`src/rtl/ext_access_ctrl.sv`:
```
// External-data access sequencer: stalls the front of the pipeline while a req/ack read completes.
// Optional REQ timeout with sticky error flag is built when EXT_TIMEOUT_EN is defined.
module ext_access_ctrl #(
    parameter int unsigned TIMEOUT = 16
) (
    input  logic        clk,
    input  logic        rst,
    input  logic        ex_valid,
    input  logic        ex_ext_rd,
    input  logic [7:0]  ex_addr,
    input  logic        ext_ack,
    input  logic [7:0]  ext_rdata,
    output logic        ext_req,
    output logic [7:0]  ext_addr,
    output logic        stall,
    output logic        wb_kill,
    output logic [7:0]  ext_data,
    output logic        ext_err,
    output logic [15:0] stall_cnt
);

    typedef enum logic [1:0] {
        IDLE = 2'd0,
        REQ  = 2'd1,
        DONE = 2'd2
    } state_t;

    if (TIMEOUT < 2 || TIMEOUT > 255) begin : g_bad_timeout
        $error("ext_access_ctrl: TIMEOUT must be in 2..255");
    end

    state_t      state_q, state_d;
    logic        ext_req_q, ext_req_d;
    logic [7:0]  ext_addr_q, ext_addr_d;
    logic [7:0]  ext_data_q, ext_data_d;
    logic [15:0] stall_cnt_q, stall_cnt_d;
    logic        trigger;

`ifdef EXT_TIMEOUT_EN
    localparam logic [7:0] TMO_LAST = 8'(TIMEOUT - 1);
    logic [7:0] tmo_cnt_q, tmo_cnt_d;
    logic       ext_err_q, ext_err_d;
`endif

    // DONE deliberately ignores the trigger so the released load gets its writeback slot.
    assign trigger = (state_q == IDLE) && ex_valid && ex_ext_rd;
    assign stall   = trigger || (state_q == REQ);
    assign wb_kill = stall;

    always_comb begin
        state_d     = state_q;
        ext_req_d   = ext_req_q;
        ext_addr_d  = ext_addr_q;
        ext_data_d  = ext_data_q;
        stall_cnt_d = stall_cnt_q;
`ifdef EXT_TIMEOUT_EN
        tmo_cnt_d   = tmo_cnt_q;
        ext_err_d   = ext_err_q;
`endif

        if (stall && (stall_cnt_q != 16'hFFFF)) begin
            stall_cnt_d = stall_cnt_q + 16'd1;
        end

        case (state_q)
            IDLE: begin
                if (trigger) begin
                    ext_addr_d = ex_addr;
                    ext_req_d  = 1'b1;
                    state_d    = REQ;
`ifdef EXT_TIMEOUT_EN
                    tmo_cnt_d  = 8'd0;
`endif
                end
            end
            REQ: begin
                // Ack has priority over an expiring timeout.
                if (ext_ack) begin
                    ext_data_d = ext_rdata;
                    ext_req_d  = 1'b0;
                    state_d    = DONE;
                end
`ifdef EXT_TIMEOUT_EN
                else if (tmo_cnt_q == TMO_LAST) begin
                    ext_data_d = 8'h00;
                    ext_req_d  = 1'b0;
                    ext_err_d  = 1'b1;
                    state_d    = DONE;
                end else begin
                    tmo_cnt_d  = tmo_cnt_q + 8'd1;
                end
`endif
            end
            DONE: begin
                state_d = IDLE;
            end
            default: begin
                state_d   = IDLE;
                ext_req_d = 1'b0;
            end
        endcase
    end

    always_ff @(posedge clk) begin
        if (rst) begin
            state_q     <= IDLE;
            ext_req_q   <= 1'b0;
            ext_addr_q  <= 8'h00;
            ext_data_q  <= 8'h00;
            stall_cnt_q <= 16'h0000;
        end else begin
            state_q     <= state_d;
            ext_req_q   <= ext_req_d;
            ext_addr_q  <= ext_addr_d;
            ext_data_q  <= ext_data_d;
            stall_cnt_q <= stall_cnt_d;
        end
    end

`ifdef EXT_TIMEOUT_EN
    always_ff @(posedge clk) begin
        if (rst) begin
            tmo_cnt_q <= 8'd0;
            ext_err_q <= 1'b0;
        end else begin
            tmo_cnt_q <= tmo_cnt_d;
            ext_err_q <= ext_err_d;
        end
    end

    assign ext_err = ext_err_q;
`else
    assign ext_err = 1'b0;
`endif

    assign ext_req   = ext_req_q;
    assign ext_addr  = ext_addr_q;
    assign ext_data  = ext_data_q;
    assign stall_cnt = stall_cnt_q;

endmodule
```
`config.mk`:
```
export PLATFORM = asap7
export DESIGN_NAME = ext_access_ctrl
export DESIGN_NICKNAME = d
export VERILOG_FILES = /design/src/rtl/ext_access_ctrl.sv
export SDC_FILE = /design/constraint.sdc
export NUM_CORES = 1
export LEC_CHECK = 0
export ABC_AREA = 1
export BUFFER_PORTS_ARGS = -buffer_cell BUFx3_ASAP7_75t_R
export CORE_UTILIZATION = 55
export CORNER = BC
export CTS_CLUSTER_DIAMETER = 15
export DETAILED_ROUTE_END_ITERATION = 10
export GPL_TIMING_DRIVEN = 0
export PLACE_DENSITY = 0.83
export RECOVER_POWER = 100
export SYNTH_ARGS = -nofsm -noshare
export SYNTH_HDL_FRONTEND = slang
export SYNTH_SLANG_ARGS = --single-unit
```
`constraint.sdc`:
```
# times in ps, capacitances in fF
create_clock -name clk -period 475 [get_ports clk]
set_input_delay 95 -clock clk [delete_from_list [all_inputs] [get_ports clk]]
set_output_delay 95 -clock clk [all_outputs]
set_load 10 [all_outputs]
```
==> flow_summary.json, run 1 <==
{
  "status": "finished, final reports clean",
  "cpMaxStageDelayCell": "BUFx2",
  "core_area_um2": 50.0,
  "hpwl_um": 393,
  "numCtsBuffers": 5,
  "floorplan.rows": 26,
  "r2r_start": "stall_cnt[0]$_SDFFE_PP0P_",
  "cts_tree": "built",
  "ys_types": 20,
  "routed_via_density": 5.61,
  "hold_ws_ps": 40.8,
  "cts.repair.resized": 0,
  "drtAntennaViolNets": 0,
  "layout_min_cycle_time_ps": 300,
  "synth.largest_area_cell": "DFFHQNx1",
  "fillers": 300,
  "max_slew.worst_pin.slew_ps": 77.7,
  "diodes": 0,
  "max_freq_ghz": 3.33,
  "drive_gt1_frac": 0.402,
  "ys_warn_count": 1,
  "die_x_um": 9.19,
  "start_kind": "primary input",
  "clk_latency_ps": 39,
  "ioPinCount": 57,
  "crit_chain": "BUFx2 -> NAND2x1 -> AOI21x1 -> BUFx2 -> BUFx2 -> BUFx2",
  "gp_congestion": 0.503,
  "critPathBufInv": 4,
  "routedWlPerCell_um": 1.37,
  "firstDrtPassIters": 2,
  "post-cts-setup-buffers": 0,
  "placement.io_buffers": 54,
  "post-route-period-util": 0.632,
  "syn_inst": 240,
  "p_leak_uw": 0.0213,
  "ir_worst_vdd_v": 0.00180,
  "cp_slowest_stage_delay_ps": 31,
  "path_class": "in -> out",
  "ys_seq_area_frac": 0.359,
  "syn2layout_area_growth_pct": 22.6,
  "slew_violations": 0,
  "h-tree-depth": 2,
  "tns_ps": 0,
  "drc": 0,
  "cpLargestDelayFamily": "buffers and inverters",
  "synthTopCellsByArea": "DFFHQNx1 36%, OA21x2 11%, NOR2x1 9.2%",
  "p_per_area_nw_per_um2": 7140,
  "endpoint_kind": "primary output",
  "worstPathArrival_ps": 205,
  "crit_fanout": 11,
  "synth_seq_cells": 35,
  "fin_skew_ps": 4.49,
  "rsz0062_at_grt": "false",
  "drt_iter0_drc": 10,
  "synth_nets": 261,
  "startpoint": "ex_valid",
  "hold_viol": 0,
  "overflow": 0,
  "vias": 1980,
  "cp_common_cell": "BUFx2",
  "synth_top_area_frac": 0.359,
  "clock-root-buffer": "BUFx2",
  "start_util": 0.568,
  "min_from": "stall_cnt[15]$_SDFFE_PP0P_",
  "final_common_cell": "BUFx2",
  "required_ps": 380,
  "track_usage": 0.0749,
  "clock-sinks": 35,
  "grt_max_degree": 12,
  "die_h_um": 9.19,
  "hold_buffers": 0,
  "maxCapViolCount": 0,
  "avgSynthCellArea_um2": 0.118,
  "fin_nets": 322,
  "setup_viol_count_final": 0,
  "grt_pass1_wl_um": 829,
  "first_global_vias": 1979,
  "hold_path_class": "reg -> reg",
  "clock_path_buffers": 2,
  "wl_um": 485,
  "die_area_um2": 84.4,
  "clkSlewWorstSetupHoldPaths_ps": 24,
  "slew_headroom": 0.757,
  "layout_common_cells": "50 x BUFx2, 47 x INVx1, 35 x DFFHQNx1, 32 x NOR2x1, 32 x OA21x2",
  "synthesis.area_um2": 28.4
}
[synth_stat cells (all sizes together)]
| library cell | count |
|---|---|
| OA211 | 1 |
| AOI21 | 17 |
| OA21 | 32 |
| OAI21 | 11 |
| NOR2 | 36 |
| AND2 | 8 |
| AO21 | 3 |
| DFFHQN | 35 |
| AND3 | 2 |
| INV | 48 |
| AND4 | 1 |
| XOR2 | 3 |
| NAND3 | 6 |
| TIELO | 1 |
| BUF | 10 |
| NAND2 | 26 |
[sequential cells by signal, summed over array words and instances (netlist names)]
signal / flops
state_q: 2
stall_cnt: 16
ext_data: 8
ext_addr: 8
ext_req: 1
[where the power goes]
part / leakage (µW) / switching (µW) / internal (µW) / total (µW)
Sequential: 0.00574 / 1.72 / 115 / 117
Clock: 0.000723 / 39.9 / 43.3 / 83.2
Combinational: 0.0148 / 30.3 / 18.1 / 48.4
Total: 0.0213 / 72.0 / 177 / 249
[final cells by class]
type,count,area [µm²],area share
clock inverters,1,0.0729,0.00209
multi-input cells,146,15.0,0.432
inverters,48,2.14,0.0615
well taps,52,1.52,0.0435
tie cells,1,0.0437,0.00126
repair buffers,54,4.20,0.121
clock buffers,6,0.802,0.0230
plain buffers,10,0.802,0.0230
flip-flops and latches,35,10.2,0.293
[metal layers]
metal / wire length, µm / track usage / vias up
M5: 28 / 0.0360 / 0
M1: - / - / 855
M2: 201 / 0.159 / 996
M4: 33 / 0.0316 / 38
M7: 0 / 0 / -
M6: 0 / 0 / 0
M3: 222 / 0.141 / 91
[final timing paths]
| path | end | slack, ps | cells after the start |
|---|---|---|---|
| max | wb_kill | 175 | 6 |
| max reg2reg | stall_cnt[7]$_SDFFE_PP0P_ | 256 | 7 |
| min | stall_cnt[15]$_SDFFE_PP0P_ | 41 | 1 |
| min reg2reg | stall_cnt[15]$_SDFFE_PP0P_ | 41 | 1 |
[logic make-up (layout without fill, tap and decap cells)]
kind of cell              after synthesis  count (layout)  synth area share
and+or+nand+nor                        79              79             0.276
AOI/OAI and AO/OA                      64              64             0.243
buffers and inverters                  58             119             0.104
DFF                                    35              35             0.359
xor gates and xnor gates                3               3            0.0169
other                                   1               1           0.00154
[metrics by stage]
step	total power (µW)	setup slack (ps)	cells	utilization	area (µm²)
global route	255	171	353	0.696	34.8
floorplan	159	191	240	-	28.4
finish	249	175	353	0.696	34.8
global placement	172	181	346	0.693	34.7
CTS	252	181	353	0.710	35.5
detailed placement	172	181	346	0.693	34.7
Note: power is estimated with default switching activity, not from simulation.
==> run 2: changes to the inputs <==
--- a/config.mk
+++ b/config.mk
@@ -7,12 +7,12 @@
 export LEC_CHECK = 0
 export ABC_AREA = 1
 export BUFFER_PORTS_ARGS = -buffer_cell BUFx3_ASAP7_75t_R
-export CORE_UTILIZATION = 55
+export CORE_UTILIZATION = 49
 export CORNER = BC
 export CTS_CLUSTER_DIAMETER = 15
 export DETAILED_ROUTE_END_ITERATION = 10
 export GPL_TIMING_DRIVEN = 0
-export PLACE_DENSITY = 0.83
+export PLACE_DENSITY = 0.78
 export RECOVER_POWER = 100
 export SYNTH_ARGS = -nofsm -noshare
 export SYNTH_HDL_FRONTEND = slang
==> constraint.sdc (replaced) <==
# times in ps, capacitances in fF
create_clock -name clk -period 250 [get_ports clk]
set_input_delay 50 -clock clk [delete_from_list [all_inputs] [get_ports clk]]
set_output_delay 50 -clock clk [all_outputs]
set_load 10 [all_outputs]
==> flow_summary.json, run 2 (same netlist as run 1, synthesis figures left out) <==
{
  "grt_pass1_wl_um": 848,
  "seq_area_um2": 10.2,
  "placement.io_buffers": 54,
  "utilization": 0.636,
  "layout_common_cells": "48 x BUFx2, 47 x INVx1, 35 x DFFHQNx1, 32 x NOR2x1, 32 x OA21x2",
  "hold_path_class": "in -> reg",
  "routedWlPerCell_um": 1.37,
  "r2r_start": "stall_cnt[0]$_SDFFE_PP0P_",
  "diodes": 0,
  "fillers": 349,
  "maxCapViolCount": 0,
  "core_area_um2": 55.1,
  "fin_skew_ps": 3.39,
  "p_leak_uw": 0.0214,
  "worstHoldPathCells": 2,
  "clkSlewWorstSetupHoldPaths_ps": 27,
  "die_area_um2": 92.4,
  "swShare": 0.289,
  "dp_slack_ps": 45.3,
  "reg2reg_depth": 6,
  "track_usage": 0.0719,
  "max_slew.worst_pin.slew_ps": 78.7,
  "die_h_um": 9.62,
  "numCtsBuffers": 5,
  "pwr-share-clk": 0.355,
  "max_freq_ghz": 4.29,
  "path_class": "reg -> out",
  "endpoint_kind": "primary output",
  "worstPathArrival_ps": 183,
  "clock_path_buffers": 2,
  "layout_min_cycle_time_ps": 233,
  "holdPathEnd": "ext_data[7]$_SDFFE_PP0P_",
  "p_int_uw": 347,
  "drc": 0,
  "drive_gt1_frac": 0.404,
  "hpwl_um": 393,
  "rsz0062_at_grt": "false",
  "final_common_cell": "BUFx2",
  "power_switching_uw": 141,
  "crit_fanout": 11,
  "clk_latency_ps": 39,
  "first_global_vias": 2069,
  "hold_viol": 0,
  "clock-sinks": 35,
  "start_kind": "flop",
  "drt_iter0_drc": 23,
  "cts.repair.resized": 0,
  "fin_ws_ps": 16.9,
  "gp_congestion": 0.506,
  "vias": 2009,
  "slew_violations": 0,
  "fin_nets": 322,
  "grt_max_degree": 13,
  "r2r-end": "stall_cnt[0]$_SDFFE_PP0P_",
  "slew_headroom": 0.754,
  "tns_ps": 0,
  "post-route-period-util": 0.932,
  "required_ps": 200,
  "floorplan.rows": 27,
  "setup_viol_count_final": 0,
  "h-tree-depth": 2,
  "r2r_slack_ps": 30,
  "status": "finished, final reports clean",
  "drtAntennaViolNets": 0,
  "start_util": 0.516,
  "syn2layout_area_growth_pct": 23.4,
  "largest_reg_flops": 16,
  "clock-root-buffer": "BUFx2",
  "ir_worst_vdd_v": 0.00344,
  "multi_input_area_um2": 15.0,
  "overflow": 0,
  "power_frac_comb": 0.189,
  "die_x_um": 9.62,
  "min_from": "ext_rdata[7]",
  "p_seq_frac": 0.456,
  "firstDrtPassIters": 2,
  "wl_m3_um": 219,
  "wl_m4_um": 39,
  "wirelength_m2_um": 192,
  "routed_via_density": 5.64,
  "p_per_area_nw_per_um2": 13900,
  "cts_tree": "built",
  "ioPinCount": 57,
  "post-cts-setup-buffers": 0,
  "wl_um": 488,
  "hold_buffers": 0,
  "power_uw": 488
}
-- run 2: cell count changes in the layout (fill, tap and decap cells not counted) --
cell	previous run	this run
BUFx2	50	48
BUFx3	18	20
BUFx4f	0	1
INVx3	1	0
INVx5	0	1
-- run 2: worst max path at each step --
| stage | startpoint | endpoint | slack [ps] | cells after the start |
|---|---|---|---|---|
| floorplan | ex_valid | wb_kill | 56 | 4 |
| global placement | ex_valid | wb_kill | 46 | 6 |
| detailed placement | ex_valid | wb_kill | 45 | 6 |
| CTS | state_q[1]$_SDFFE_PP0P_ | wb_kill | 16 | 5 |
| global route | state_q[1]$_SDFFE_PP0P_ | wb_kill | 9 | 5 |
| finish | state_q[1]$_SDFFE_PP0P_ | wb_kill | 17 | 5 |
-- run 2: area by class of cell --
class | instances | area share
tie cells | 1 | 0.00125
repair buffers | 54 | 0.121
multi-input cells | 146 | 0.429
clock buffers | 7 | 0.0262
clock inverters | 1 | 0.00291
flip-flops and latches | 35 | 0.291
well taps | 54 | 0.0449
plain buffers | 10 | 0.0229
inverters | 48 | 0.0611
-- run 2: critical path, stage by stage, from the launching register on --
cell and delay (ps):
DFFHQNx1 47, INVx1 10, AOI21x1 11, BUFx2 32, BUFx2 20, BUFx3 20
-- run 2: layer usage --
| layer | vias to the layer above | GRT usage | part of all wire |
|---|---|---|---|
| M5 | 0 | 0.0405 | 0.076 |
| M7 | - | 0 | 0 |
| M4 | 40 | 0.0278 | 0.080 |
| M2 | 1025 | 0.150 | 0.39 |
| M3 | 88 | 0.135 | 0.45 |
| M6 | 0 | 0 | 0 |
| M1 | 856 | - | - |
-- run 2: metrics by stage --
| step | hold WS, ps | area (µm²) | std cells |
|---|---|---|---|
| after global placement | 39.9 | 34.7 | 348 |
| after detailed placement | 40.1 | 34.7 | 348 |
| after floorplan | 38.1 | 28.4 | 240 |
| after global routing | 18.5 | 35.1 | 356 |
| after CTS | 20.6 | 35.7 | 356 |
| final | 21.6 | 35.1 | 356 |
-- run 2: power groups by stage --
stage                     logic, µW  registers (µW)  clock network (µW)
final                          92.4             223                 173
after global routing           95.7             223                 183
after detailed placement       96.2             231                   0
after CTS                      96.3             223                 176
after floorplan                70.9             231                   0
after global placement         95.7             231                   0
